==> config.mk <==
export PLATFORM = ihp-sg13g2
export DESIGN_NAME = track_scroll_renderer
export DESIGN_NICKNAME = d
export VERILOG_FILES = /design/src/rtl/track_pkg.sv /design/src/rtl/track_scroll_ctr.sv /design/src/rtl/track_scroll_renderer.sv
export SDC_FILE = /design/constraint.sdc
export NUM_CORES = 1
export LEC_CHECK = 0
export BUFFER_PORTS_ARGS = -buffer_cell sg13g2_buf_2
export CAP_MARGIN = 20
export CORE_MARGIN = 17
export CORE_UTILIZATION = 50
export DETAILED_ROUTE_END_ITERATION = 6
export PLACE_DENSITY_LB_ADDON = 0.25
export SKIP_LAST_GASP = 1
export SLEW_MARGIN = 25
export SYNTH_ARGS = -nofsm -noshare
export SYNTH_HDL_FRONTEND = slang
export SYNTH_SLANG_ARGS = --single-unit
==> constraint.sdc <==
create_clock -name clk -period 0.9 [get_ports clk]
set_input_delay 0.18 -clock clk [delete_from_list [all_inputs] [get_ports clk]]
set_output_delay 0.18 -clock clk [all_outputs]
set_load 0.01 [all_outputs]
==> src/rtl/track_pkg.sv <==
// Shared colour constants and region codes for the track background and the sprite mixer.
package track_pkg;

  localparam logic [11:0] GREEN      = 12'h0C0;
  localparam logic [11:0] DARK_GREEN = 12'h060;
  localparam logic [11:0] DESERT     = 12'hEEC;
  localparam logic [11:0] CLAY       = 12'hA52;
  localparam logic [11:0] GRAY       = 12'h999;
  localparam logic [11:0] WHITE      = 12'hFFF;
  localparam logic [11:0] BLACK      = 12'h000;
  localparam logic [11:0] RED        = 12'hF00;

  // Horizontal region a pixel column falls into.
  typedef enum logic [2:0] {
    VERGE,
    BORDER,
    ROAD,
    MARK,
    OUT
  } region_e;

  // Verge palette indexed by game level.
  function automatic logic [11:0] vergeColor(input logic [1:0] lvl);
    case (lvl)
      2'd0:    vergeColor = GREEN;
      2'd1:    vergeColor = DARK_GREEN;
      2'd2:    vergeColor = DESERT;
      default: vergeColor = CLAY;
    endcase
  endfunction

endpackage

==> src/rtl/track_scroll_ctr.sv <==
// Per-frame scroll phase and level latch for the track background.
// Both only move on frame_tick so nothing changes mid-frame.
module track_scroll_ctr
  import track_pkg::*;
#(
  parameter int DASH_PERIOD = 64
) (
  input  logic       clk,
  input  logic       reset,
  input  logic       frameTick_i,
  input  logic       pause_i,
  input  logic [3:0] speed_i,
  input  logic [1:0] level_i,
  output logic [7:0] scrollOffset_o,
  output logic [1:0] level_o
);

  localparam logic [8:0] PHASE_MASK = 9'(DASH_PERIOD - 1);

  logic [7:0] scrollOffset_q, scrollOffset_d;
  logic [1:0] level_q, level_d;
  logic [8:0] sum;

  // Advance the phase by speed modulo the dash period; level is only sampled on the tick.
  always_comb begin
    scrollOffset_d = scrollOffset_q;
    level_d        = level_q;
    sum            = {1'b0, scrollOffset_q} + {5'b0, speed_i};
    if (frameTick_i) begin
      level_d = level_i;
      if (!pause_i) begin
        scrollOffset_d = 8'(sum & PHASE_MASK);
      end
    end
  end

  // State registers; reset takes priority over a coincident frame tick.
  always_ff @(posedge clk or posedge reset) begin
    if (reset) begin
      scrollOffset_q <= '0;
      level_q        <= '0;
    end else begin
      scrollOffset_q <= scrollOffset_d;
      level_q        <= level_d;
    end
  end

  assign scrollOffset_o = scrollOffset_q;
  assign level_o        = level_q;

endmodule

==> src/rtl/track_scroll_renderer.sv <==
// Track background generator: verges, borders, gray road and scrolling dashed lane dividers.
// Output colour trails pix_row/pix_col by two clocks.
// Define TRACK_CURB_EN to paint the borders as a scrolling red/white curb instead of black.
module track_scroll_renderer
  import track_pkg::*;
#(
  parameter int G1_END      = 125,
  parameter int BORDER_W    = 4,
  parameter int TRACK_W     = 381,
  parameter int NUM_LANES   = 3,
  parameter int MARK_W      = 4,
  parameter int DASH_PERIOD = 64,
  parameter int DASH_LEN    = 32
) (
  input  logic        clk,
  input  logic        reset,
  input  logic [9:0]  pix_row,
  input  logic [9:0]  pix_col,
  input  logic        video_on,
  input  logic        frame_tick,
  input  logic [1:0]  level,
  input  logic [3:0]  speed,
  input  logic        pause,
  output logic [11:0] track_color_out,
  output logic [7:0]  scroll_offset
);

  localparam int TS     = G1_END + 1 + BORDER_W;
  localparam int TE     = TS + TRACK_W - 1;
  localparam int RB_END = TE + BORDER_W;
  localparam int LANE_W = TRACK_W / NUM_LANES;

  logic [1:0]  level_q;
  int          colInt;
  logic [9:0]  rowDiff;

  region_e     region_d, region_q;
  logic [7:0]  phase_d, phase_q;
  logic        visible_d, visible_q;
  logic [11:0] color_d, color_q;
`ifdef TRACK_CURB_EN
  logic        curbOdd_q;
`endif

  track_scroll_ctr #(
    .DASH_PERIOD(DASH_PERIOD)
  ) u_scroll_ctr (
    .clk           (clk),
    .reset         (reset),
    .frameTick_i   (frame_tick),
    .pause_i       (pause),
    .speed_i       (speed),
    .level_i       (level),
    .scrollOffset_o(scroll_offset),
    .level_o       (level_q)
  );

  assign colInt  = int'(pix_col);
  assign rowDiff = pix_row - {2'b00, scroll_offset};

  // Stage 1 decode: classify the column, compute dash phase, and fold blanking into one flag.
  always_comb begin
    region_d  = VERGE;
    phase_d   = 8'(rowDiff & 10'(DASH_PERIOD - 1));
    visible_d = video_on && (pix_row <= 10'd479) && (pix_col <= 10'd639);
    if (colInt > 639) begin
      region_d = OUT;
    end else if (colInt <= G1_END) begin
      region_d = VERGE;
    end else if (colInt < TS) begin
      region_d = BORDER;
    end else if (colInt <= TE) begin
      region_d = ROAD;
      for (int k = 1; k < NUM_LANES; k++) begin
        if (colInt >= TS + k * LANE_W - MARK_W / 2 &&
            colInt <= TS + k * LANE_W - MARK_W / 2 + MARK_W - 1) begin
          region_d = MARK;
        end
      end
    end else if (colInt <= RB_END) begin
      region_d = BORDER;
    end else begin
      region_d = VERGE;
    end
  end

  // Stage 1 register.
  always_ff @(posedge clk or posedge reset) begin
    if (reset) begin
      region_q  <= VERGE;
      phase_q   <= '0;
      visible_q <= 1'b0;
    end else begin
      region_q  <= region_d;
      phase_q   <= phase_d;
      visible_q <= visible_d;
    end
  end

`ifdef TRACK_CURB_EN
  // Curb stripe parity, taken from the same scrolled row so the curb moves with the dashes.
  always_ff @(posedge clk or posedge reset) begin
    if (reset) begin
      curbOdd_q <= 1'b0;
    end else begin
      curbOdd_q <= rowDiff[3];
    end
  end
`endif

  // Stage 2 colour selection with blanking taking priority over every region.
  always_comb begin
    color_d = BLACK;
    if (visible_q) begin
      case (region_q)
        VERGE:  color_d = vergeColor(level_q);
`ifdef TRACK_CURB_EN
        BORDER: color_d = curbOdd_q ? WHITE : RED;
`else
        BORDER: color_d = BLACK;
`endif
        MARK:   color_d = (phase_q < 8'(DASH_LEN)) ? WHITE : GRAY;
        ROAD:   color_d = GRAY;
        default: color_d = BLACK;
      endcase
    end
  end

  // Stage 2 register drives the output directly.
  always_ff @(posedge clk or posedge reset) begin
    if (reset) begin
      color_q <= BLACK;
    end else begin
      color_q <= color_d;
    end
  end

  assign track_color_out = color_q;

endmodule

== After elaboration in Yosys (flattened, before gate mapping) ==
Cells that the tools add are included.

* Register bits: 30
* Output and inout bits: 20
* Word-level logic and storage cells: 43

* Add/subtract/negate cells: 2
* Magnitude comparators: 12
* Eq/ne operators: 4
* Muxes and demuxes: 11
* Bitwise gates (word level): 1
* Reduce and logical (&&, ||, !) cells: 7

{| class="wikitable"
|+ Operators by type and width
! cell !! number
|-
| one-hot mux 12 bit (3 select lines) || 2
|-
| less-or-equal comparator 10 x 9 -> 1 bit, second input constant || 4
|-
| less-or-equal comparator 10 bit, second input constant || 2
|-
| 2-to-1 mux 3 bit || 5
|-
| 2-to-1 mux 12 bit || 1
|-
| 2-to-1 mux 11 bit || 1
|-
| >= comparator 10 x 8 -> 1 bit, second input constant || 1
|-
| >= comparator 10 x 9 -> 1 bit, second input constant || 1
|-
| > comparator 10 bit, second input constant || 1
|-
| less-or-equal comparator 10 x 7 -> 1 bit, second input constant || 1
|-
| < comparator 10 x 8 -> 1 bit, second input constant || 1
|-
| adder 6 x 4 -> 6 bit || 1
|-
| == test 3 x 2 -> 1 bit, second input constant || 2
|-
| < comparator 6 bit, second input constant || 1
|-
| subtractor 6 bit || 1
|-
| logical AND 1 bit || 4
|-
| logical NOT 3 bit || 1
|-
| == test 2 x 1 -> 1 bit, second input constant || 1
|-
| == test 2 bit, second input constant || 1
|-
| logical NOT 2 bit || 1
|-
| 2-to-1 mux 1 bit || 2
|-
| AND reduction 2 bit || 1
|-
| inverter 1 bit || 1
|}

== Longest topological paths before layout ==
Gate-level depths: netlist of the first run.

* Depth in word-level cells: 8
* Gate-level depth with buffers: 5
* Depth with buffers taken out: 5

== Hierarchy ==
A second synthesis of the first run with hierarchy kept.

* Cell total of the unflattened synthesis: 134
* Area total of the unflattened synthesis: 2209.8 sq um

{| class="wikitable"
|+ Modules (own cells, without submodules)
! module !! times used !! cells each !! area each (sq um) !! seq. area each (sq um)
|-
| track_scroll_renderer || 1 || 81 || 1364.3 || 734.8
|-
| track_scroll_ctr || 1 || 53 || 845.5 || 391.9
|}

== Worst setup path after synthesis of the first run ==
Ideal clock, no wire load.

* Kind: reg-to-reg
* From: register u_scroll_ctr.scrollOffset_q[1] (netlist: u_scroll_ctr.scrollOffset_o[1])
* To: register phase_q[5]
* Arrival: 0.758 ns
* Required time: 0.776 ns
* Setup slack: 0.018 ns
* Stages on the path, launching flop included: 6
* Clock period less this slack: 0.882 ns
* Path through: dfrbpq_1 > nor2b_1 > o21ai_1 > nand2_1 > a221oi_1 > or4_1

* Word-level cells in the longest chain between the ends: 1

{| class="wikitable"
|+ RTL lines
! item !! line !! source
|-
| start: declaration || track_scroll_ctr.sv:20 || <nowiki>logic [7:0] scrollOffset_q, scrollOffset_d;</nowiki>
|-
| start signal: assignment || track_scroll_ctr.sv:43 || <nowiki>scrollOffset_q <= scrollOffset_d;</nowiki>
|-
| subtractor 6 bit || track_scroll_renderer.sv:59 || <nowiki>assign rowDiff = pix_row - {2'b00, scroll_offset};</nowiki>
|-
| via rowDiff[5] || track_scroll_renderer.sv:35 || <nowiki>logic [9:0] rowDiff;</nowiki>
|-
| end signal: assignment || track_scroll_renderer.sv:95 || <nowiki>phase_q <= phase_d;</nowiki>
|-
| end: declaration || track_scroll_renderer.sv:38 || <nowiki>logic [7:0] phase_d, phase_q;</nowiki>
|}

The timed path passes the listed nets, and every way through them passes these cells.
A chain may end at the register's enable or synchronous reset.

== Final worst setup path of the first run ==
* From: register u_scroll_ctr.scrollOffset_q[1] (netlist: u_scroll_ctr.scrollOffset_o[1])
* To: register u_scroll_ctr.scrollOffset_q[3] (netlist: u_scroll_ctr.scrollOffset_o[3])

* Word-level cells in the longest chain between the ends: 1

{| class="wikitable"
|+ RTL lines
! item !! line !! source
|-
| adder 6 x 4 -> 6 bit || track_scroll_ctr.sv:28 || <nowiki>sum = {1'b0, scrollOffset_q} + {5'b0, speed_i};</nowiki>
|}

No other way between the ends.

==> flow_summary.toml, run 1 <==
[run_status]
outcome = "finished, violations left"
violations = "setup timing"

[synth]
ys_seq_area_share_pct = 50.33
synth.most_common_cell = "dfrbpq_1"
synth.area.top_cells = "dfrbpq_1 50%, a21oi_1 5.3%, xnor2_1 4.5%"
synthesis.area_um2 = 2239
synth_commonest_cells = "23 x dfrbpq_1, 13 x a21oi_1, 13 x nand2_1"
syn_area_per_cell_um2 = 16.22
netlist_instances = 138
ys_types = 28
synth_top_area_share_pct = 50.33
yosysWarningCount = 1
synth_flop_cell = "dfrbpq_1"
synth-seq-cells = 23
synth_top_area_cell = "dfrbpq_1"

[global_routing]
grt_pass1_wl_mm = 7.250
gr-total-overflow = 0
antenna_found_initial = 0
track_usage_pct = 6.299
grt_pass1_vias = 1185
grt_max_degree = 9

[clocking]
cts_made_buffers = 5
cts_hold_buf = 0
ctsRootBufferMaster = "buf_2"
cts_tree = "built"
clkTransAtPathRegs_ns = 0.07
h-tree-depth = 2
clk_path_buf_depth = 2
clock-sinks = 23
clkLatencyLatePin_ns = 0.19

[sta]
drv_fanout = 0
slew_headroom_pct = 92.23
slew_viol_final = 0
hold_ws_ns = 0.1386
tns_ns = -0.003896
fmax_ghz = 1.106
fin_crit_sh_pct = 100.4
worst_pin_slew_ns = 0.1948
layout_setup_ws_ns = -0.003896
period_minus_slack_ns = 0.9039
hold_viol = 0
grt_setup_unrepaired = "true"
setup_violations = 1
fin_worst_skew_ns = 0.006995

[layout]
final_util_pct = 66.67
nets = 236
syn2layout_area_growth_pct = 26.74
drive_above_1_share_pct = 32.84
diodes = 0

[drt]
viasPerCell = 5.637
wire_per_inst_um = 22.40
num_vias = 1150
dr.pass1.iters = 4
drt_iter0_drc = 39
wirelength_mm = 4.569
detail-route-antenna-nets = 0
drc = 0

[floorplan]
core_region_area_um2 = 4257
dieArea_um2 = 10180
io_pins = 51
start_util_pct = 52.60
rows = 17
die_width_um = 100.9
die_h_um = 100.9
taps = 0

[run]
cap_viol_max_count = 0

[worst_setup_path]
cp_cell_sequence = "nor2_2, o21ai_1, buf_1, a21oi_2, nor2b_1, xor2_1"
criticalPathCategory = "flip-flop to flip-flop"
critPathCaptureType = "flip-flop"
critPathMaxFanout = 4
crit_required_ns = 0.98
cp.arrival_ns = 0.98
critPathMaxStageDelay_ns = 0.22
start_kind = "flip-flop"
slowest_stage = "dfrbpq_2"

[pwr]
swShare_pct = 24.28
pwr-share-seq_pct = 60.2
cellInternalPower_mw = 2.205
finalPower_mw = 2.912
ir_worst_vdd_v = 0.004196
pwr-share-clk_pct = 10.8
pwr-share-comb_pct = 29.0
power_switching_mw = 0.7072
leakage_nw = 103.5
power.density_nw_per_um2 = 1026

[hold_path]
hold_class = "input pin to flip-flop"

[placement]
place_congestion = 0.5278
dpl.hpwl_mm = 3.674
port_buffers = 48
pre_cts_ws_ns = -0.03260
final timing paths:
| check | from | to | slack [ns] | depth (start not counted) |
|---|---|---|---|---|
| max in group asynchronous | reset | track_color_out[1] | 0.40 | 3 |
| max reg2reg | u_scroll_ctr.scrollOffset_o[1] | u_scroll_ctr.scrollOffset_o[3] | -0.004 | 6 |
| min | pix_col[9] | region_q[1] | 0.14 | 2 |
| min reg2reg | visible_q | track_color_out[3] | 0.32 | 2 |
| max | u_scroll_ctr.scrollOffset_o[1] | u_scroll_ctr.scrollOffset_o[3] | -0.004 | 6 |
| min in group asynchronous | reset | visible_q | 0.30 | 2 |
per-layer routing:
| layer | track usage, % | wire length (um) | part of all wire (%) |
|---|---|---|---|
| Metal4 | 0 | 109 | 2.4 |
| Metal5 | 0 | 0 | 0 |
| Metal2 | 16.30 | 2482 | 54 |
| Metal3 | 9.782 | 1977 | 43 |
critical path: cells and delay by family (launching register included):
kind                      cells  cell delay, ns
xor gates and xnor gates      1            0.10
buffers and inverters         1            0.12
AOI/OAI and AO/OA             2            0.22
and+or+nand+nor               2            0.12
DFF                           1            0.22
per-stage QoR:
step,instances,cell area [um^2]
after floorplan,139,2246
after global placement,195,2743
after detailed placement,195,2743
after CTS,202,2807
after global routing,204,2838
final,204,2838
sequential cells by signal, summed over array words and instances, names as in the netlist:
signal	flops
track_color_out	10
u_scroll_ctr.scrollOffset_o	6
region_q	3
u_scroll_ctr.level_o	2
phase_q	1
visible_q	1
repair_timing:
action,4_1_cts,5_1_grt
setup buffers,1,2
gates resized for setup,3,4
setup endpoints to repair,4,5
pin swaps,5,8
power by group through the flow:
stage          Combinational [mW]  Sequential (mW)  Clock (mW)
5_1_grt                     0.934             1.76       0.367
6_report                    0.846             1.75       0.314
3_5_place_dp                0.774             1.77           0
4_1_cts                     0.796             1.76       0.328
3_3_place_gp                0.755             1.76           0
2_1_floorplan               0.436             1.79           0
cells by family (layout without fill, tap and decap cells):
kind of cell	count (synthesis)	count (layout)	share of synthesized area, %
and+or+nand+nor	66	66	26.99
buffers and inverters	9	74	2.593
muxes	1	1	0.8104
xor gates and xnor gates	11	11	7.132
other	1	2	0.3242
DFF	23	23	50.33
AOI/OAI and AO/OA	27	27	11.83
final cells by class:
cell class,count,area [um^2]
Fill cell,224,1419
Sequential cell,23,1132
Timing Repair Buffer,64,557.0
Inverter,4,21.77
Clock buffer,5,45.36
Clock inverter,1,5.443
Tie cell,2,14.52
Multi-Input combinational cell,105,1061
cells in the final DEF, fill, tap and decap left out, types with 2 or more instances in the layout:
master	n
tielo	2
dfrbpq_1	20
and2_1	5
buf_1	13
nand3b_1	5
buf_2	56
nor2_1	12
nor2b_2	2
nand2_1	13
a21oi_2	2
xnor2_1	7
dfrbpq_2	3
inv_1	5
nor2b_1	5
xor2_1	4
nand3_1	5
a22oi_1	3
a21oi_1	12
nand2b_1	8
nand4_1	2
or2_1	3
o21ai_1	8
(Power assumes the default switching activity.)
==> inputs of run 2 (changes only) <==
--- a/config.mk
+++ b/config.mk
@@ -15,4 +15,5 @@
 export SLEW_MARGIN = 25
 export SYNTH_ARGS = -nofsm -noshare
 export SYNTH_HDL_FRONTEND = slang
+export SYNTH_HIERARCHICAL = 1
 export SYNTH_SLANG_ARGS = --single-unit
==> run 2 against run 1 <==
Net effect:
- the run still ends with setup timing unresolved
- synthesized cell count shrank 2.9%
- cell count decreased by 2.0%
- via count down 2.3%
- clock power up 7.6%
- sequential share of layout area increased by 0.17 points
- hold slack got worse by 0.032 ns
- setup slack lost 0.067 ns
- sequential power is essentially flat
- critical endpoint is now u_scroll_ctr/scrollOffset_o[3]
- largest cell class unchanged
==> flow_summary.toml, run 2 <==
[run_status]
outcome = "finished, violations left"
violations = "setup timing"

[pwr]
pwr-share-clk_pct = 11.3
pwr-share-comb_pct = 29.5
finalPower_mw = 2.983
cellInternalPower_mw = 2.240
pwr-share-seq_pct = 59.2
leakage_nw = 102.1
ir_worst_vdd_v = 0.009702
power_switching_mw = 0.7434
swShare_pct = 24.92
power.density_nw_per_um2 = 1054

[clocking]
clock-sinks = 23
cts_tree = "built"
clkLatencyLatePin_ns = 0.20
h-tree-depth = 2
clk_path_buf_depth = 2
clkTransAtPathRegs_ns = 0.06
cts_hold_buf = 0
ctsRootBufferMaster = "buf_2"
cts_made_buffers = 5

[synth]
synth.area.top_cells = "dfrbpq_1 51%, xnor2_1 5.9%, nor2_1 4.3%"
synthMuxAreaShare_pct = 1.642
synth_compound_area_share_pct = 10.75
synth_comb_area_leader = "simple AND/OR/NAND/NOR gates"
synth_top_area_cell = "dfrbpq_1"
synth_flop_cell = "dfrbpq_1"
synth-xor-area-share_pct = 6.569
synth_commonest_cells = "23 x dfrbpq_1, 13 x nor2_1, 12 x nand2_1"
ys_types = 26
ys_seq_area_share_pct = 50.99
netlist_instances = 134
synth.most_common_cell = "dfrbpq_1"
synth_top_area_share_pct = 50.99
syn_area_per_cell_um2 = 16.49
synthesis.area_um2 = 2210
synthSimpleGateAreaFrac_pct = 25.37
synth-seq-cells = 23
yosysWarningCount = 4

[drt]
wirelength_mm = 4.444
drc = 0
detail-route-antenna-nets = 0
route.metal4.wl_um = 225
wire_per_inst_um = 22.22
metal3_length_mm = 1.653
dr.pass1.iters = 4
drt_iter0_drc = 74
num_vias = 1124
highest_layer = "Metal4"
viasPerCell = 5.620
drt-metal2-wl_mm = 2.565

[worst_setup_path]
cp.arrival_ns = 1.04
crit_required_ns = 0.97
start_kind = "flip-flop"
critPathCaptureType = "flip-flop"
cp_cell_sequence = "a22oi_1, o21ai_1, a21o_1, and3_1, xnor2_1"
critPathMaxStageDelay_ns = 0.22
slowest_stage = "dfrbpq_2"
criticalPathCategory = "flip-flop to flip-flop"
critPathMaxFanout = 4

[global_routing]
grt_pass1_vias = 1093
grt_pass1_wl_mm = 6.552
grt_max_degree = 9
antenna_found_initial = 0
track_usage_pct = 6.148
gr-total-overflow = 0

[layout]
largest_reg_flops = 10
syn2layout_area_growth_pct = 28.08
final_util_pct = 66.98
drive_above_1_share_pct = 36.50
final_cell_mix = "57 x buf_2, 19 x dfrbpq_1, 12 x nand2_1"
final_common_cell = "buf_2"
layout.cells.non_filler = 200
fillCellCount = 225
post-route-cell-area_um2 = 2830
nets = 230
diodes = 0

[placement]
port_buffers = 48
place_congestion = 0.5273
dpl.hpwl_mm = 3.555
dp_cells = 188
dpl_cell_area_um2 = 2698

[floorplan]
dieArea_um2 = 10100
io_pins = 51
start_util_pct = 52.30
rows = 17
die_h_um = 100.5
taps = 0
core_region_area_um2 = 4226
die_width_um = 100.5

[sta]
layout_setup_ws_ns = -0.07052
fin_crit_sh_pct = 107.8
fmax_ghz = 1.030
worst_pin_slew_ns = 0.2041
hold_viol = 0
period_minus_slack_ns = 0.9705
drv_fanout = 0
fin_worst_skew_ns = 0.005781
grt_setup_unrepaired = "true"
tns_ns = -0.1848
slew_viol_final = 0
setup_violations = 5
slew_headroom_pct = 91.86

[hold_path]
hold_class = "input pin to flip-flop"

[run]
cap_viol_max_count = 0
run 2: kinds of logic after synthesis:
| kind of cell | after synthesis |
|---|---|
| AOI/OAI and AO/OA | 23 |
| DFF | 23 |
| xor gates and xnor gates | 10 |
| and+or+nand+nor | 59 |
| buffers and inverters | 16 |
| other | 1 |
| muxes | 2 |
run 2: power by group through the flow:
| stage | clock network, mW | registers (mW) | logic, mW |
|---|---|---|---|
| after CTS | 0.351 | 1.75 | 0.797 |
| after detailed placement | 0 | 1.77 | 0.788 |
| after floorplan | 0 | 1.80 | 0.430 |
| after global routing | 0.392 | 1.78 | 0.956 |
| after global placement | 0 | 1.77 | 0.747 |
| final | 0.338 | 1.77 | 0.879 |
run 2: repair_timing:
action | CTS | global route
pin swaps | 6 | 8
resized for setup | 3 | 5
setup endpoints to repair | 4 | 6
setup buffers | 0 | 4
hold endpoints to repair | 0 | 0
run 2: stage by stage:
stage	setup slack, ns	hold WS [ns]
finish	-0.07052	0.1065
global placement	-0.07124	0.2765
detailed placement	-0.1193	0.2770
floorplan	0.006762	0.2359
global route	-0.1324	0.09184
CTS	-0.04207	0.1024
run 2: cell type report:
type	instances	area, um^2	area share, %
inverter	11	61.69	2.179
tie	2	14.52	0.5128
clock inverter	1	5.443	0.1923
clock buffer	7	59.88	2.115
sequential	23	1134	40.06
timing repair buffer	62	560.7	19.81
multi-input combinational	94	994.3	35.13
run 2: worst max-delay path, delay by kind of cell (launching register included):
| kind | cells | cell delay (ns) |
|---|---|---|
| DFF | 1 | 0.22 |
| xor gates and xnor gates | 1 | 0.09 |
| AOI/OAI and AO/OA | 3 | 0.42 |
| and+or+nand+nor | 1 | 0.13 |
run 2: worst paths after layout:
path | startpoint | endpoint | slack (ns) | cells after the start
worst max-delay path | u_scroll_ctr/scrollOffset_o[1] | u_scroll_ctr/scrollOffset_o[3] | -0.07 | 5
worst min-delay path | pix_col[9] | region_q[1] | 0.11 | 2
max in group asynchronous | reset | track_color_out[1] | 0.39 | 3
worst min register to register | visible_q | track_color_out[8] | 0.30 | 2
min in group asynchronous | reset | track_color_out[5] | 0.25 | 2
worst max register to register | u_scroll_ctr/scrollOffset_o[1] | u_scroll_ctr/scrollOffset_o[3] | -0.07 | 5
run 2: layer usage:
layer / up-vias / GRT usage [%]
Metal1: 591 / -
Metal2: 487 / 17.19
Metal3: 46 / 8.521
Metal4: 0 / 0
Metal5: - / 0
==> inputs of run 3 (changes only) <==
--- a/config.mk
+++ b/config.mk
@@ -7,8 +7,10 @@
 export LEC_CHECK = 0
 export BUFFER_PORTS_ARGS = -buffer_cell sg13g2_buf_2
 export CAP_MARGIN = 20
+export CELL_PAD_IN_SITES_DETAIL_PLACEMENT = 1
+export CELL_PAD_IN_SITES_GLOBAL_PLACEMENT = 1
 export CORE_MARGIN = 17
-export CORE_UTILIZATION = 50
+export CORE_UTILIZATION = 38
 export DETAILED_ROUTE_END_ITERATION = 6
 export PLACE_DENSITY_LB_ADDON = 0.25
 export SKIP_LAST_GASP = 1
==> run 3 against run 2 <==
Net effect:
- via count is 2.9% lower
- the run still ends with setup timing unresolved
- fmax hardly changed
- critical path type unchanged
- combinational power is 9.2% lower
- sequential power hardly changed
- design area is 0.90% lower
- cell count is 2.5% lower
- highest routed layer unchanged
- register-to-register slack hardly changed
- core utilization is 15 points lower
- clock-buffer cell count stayed put
- flip-flop and latch count stayed put
- hold slack better by 0.013 ns
==> flow_summary.toml, run 3 (synthesis results as in run 2) <==
[hold_path]
min_delay_path_depth = 2
hold_start = "pix_col[9]"
hold_class = "input pin to flip-flop"
min_to = "region_q[1]"

[layout]
final_common_cell = "buf_2"
fillCellCount = 391
final_cell_mix = "51 x buf_2, 20 x dfrbpq_1, 13 x nor2_1, 12 x nand2_1, 10 x inv_1"
largest_reg_flops = 10
post-route-cell-area_um2 = 2805
drive_above_1_share_pct = 35.38
syn2layout_area_growth_pct = 26.93
diodes = 0
nets = 225
layout.cells.non_filler = 195

[clocking]
h-tree-depth = 2
clkLatencyLatePin_ns = 0.19
clock-sinks = 23
cts_made_buffers = 5
cts_tree = "built"
clk_path_buf_depth = 2
cts_hold_buf = 0
clkTransAtPathRegs_ns = 0.04
cts_setup_buffers = 0
ctsRootBufferMaster = "buf_4"

[floorplan]
core_region_area_um2 = 5447
start_util_pct = 40.57
die_width_um = 110.3
die_h_um = 110.3
rows = 19
io_pins = 51
dieArea_um2 = 12160
taps = 0

[pwr]
pwr-share-seq_pct = 58.7
pwr-share-comb_pct = 26.5
swShare_pct = 24.24
ir_worst_vdd_v = 0.01129
power_switching_mw = 0.7307
pwr-share-clk_pct = 14.8
power.density_nw_per_um2 = 1074
leakage_nw = 159.8
cellInternalPower_mw = 2.283

[sta]
tns_ns = -0.1493
setup_violations = 3
period_minus_slack_ns = 0.9700
fmax_ghz = 1.031
drv_fanout = 0
fin_worst_skew_ns = 0.003018
layout_setup_ws_ns = -0.07000
grt_setup_unrepaired = "true"
hold_ws_ns = 0.1193
hold_viol = 0
slew_headroom_pct = 91.09
fin_crit_sh_pct = 107.8
worst_pin_slew_ns = 0.2233
slew_viol_final = 0

[run_status]
violations = "setup timing"
outcome = "finished, violations left"

[worst_setup_path]
cp_cell_sequence = "a22oi_1, o21ai_1, a21o_1, and3_1, xnor2_1"
r2r_start = "u_scroll_ctr/scrollOffset_o[1]"
slowest_stage = "dfrbpq_2"
crit_required_ns = 0.97
start_kind = "flip-flop"
critPathCaptureType = "flip-flop"
critPathMaxStageDelay_ns = 0.21
criticalPathCategory = "flip-flop to flip-flop"
cp.arrival_ns = 1.04
reg2reg_depth = 5
r2r_end = "u_scroll_ctr/scrollOffset_o[3]"
r2r_setup_slack_ns = -0.07
critPathMaxFanout = 4

[global_routing]
grt_max_degree = 9
grt_pass1_wl_mm = 7.660
antenna_found_initial = 0
gr-total-overflow = 0
track_usage_pct = 5.675
grt_pass1_vias = 1202

[drt]
dr.pass1.iters = 4
num_vias = 1091
detail-route-antenna-nets = 0
viasPerCell = 5.595
wire_per_inst_um = 24.31
wirelength_mm = 4.741
drt_iter0_drc = 43
drc = 0

[placement]
pre_cts_ws_ns = -0.1204
dpl.hpwl_mm = 4.101
port_buffers = 48
dpl_cell_area_um2 = 2702
place_congestion = 0.5145
dp_cells = 187

[run]
cap_viol_max_count = 0
## run 3: what timing repair did
item | 4_1_cts | 5_1_grt
resized for setup | 5 | 1
setup endpoints to repair | 4 | 6
pin swaps | 7 | 3
## run 3: worst max-delay path by stage
stage	startpoint	slack, ns	to
after floorplan	u_scroll_ctr/scrollOffset_o[0]	0.007	u_scroll_ctr/scrollOffset_o[4]
after global placement	speed[1]	-0.07	u_scroll_ctr/scrollOffset_o[4]
after detailed placement	speed[1]	-0.12	u_scroll_ctr/scrollOffset_o[4]
after CTS	u_scroll_ctr/scrollOffset_o[1]	-0.06	u_scroll_ctr/scrollOffset_o[4]
after global routing	u_scroll_ctr/scrollOffset_o[1]	-0.14	u_scroll_ctr/scrollOffset_o[4]
final	u_scroll_ctr/scrollOffset_o[1]	-0.07	u_scroll_ctr/scrollOffset_o[3]
## run 3: metrics by stage
step	power, mW	util, %
floorplan	2.226	-
global placement	2.520	49.60
detailed placement	2.572	49.60
CTS	3.037	51.47
global route	3.174	51.50
finish	3.014	51.50
## run 3: worst max-delay path, delay by kind of cell (launching register included)
kind | cells | cell delay, ns
compound gates | 3 | 0.43
flops | 1 | 0.21
xor+xnor | 1 | 0.08
simple gates | 1 | 0.13
## run 3: layer usage
metal	part of all wire, %	wire length, um	GRT usage, %	up-vias
Metal1	-	-	-	582
Metal2	57	2702	15.22	480
Metal3	40	1877	8.132	29
Metal4	3.4	161	0.3155	0
Metal5	0	0	0	-
## run 3: area by class of cell
class                      count  area (um^2)  area share [%]
timing repair buffer          57        522.5           18.63
inverter                      11        63.50           2.264
tie                            2        14.52          0.5175
clock inverter                 1        5.443          0.1940
sequential                    23         1132           40.36
clock buffer                   7        87.09           3.105
multi-input combinational     94        979.8           34.93
## run 3: power groups by stage
stage | clock [mW] | sequential (mW) | combinational, mW
finish | 0.446 | 1.77 | 0.798
CTS | 0.462 | 1.77 | 0.803
floorplan | 0 | 1.80 | 0.430
detailed placement | 0 | 1.78 | 0.789
global route | 0.503 | 1.79 | 0.877
global placement | 0 | 1.78 | 0.745
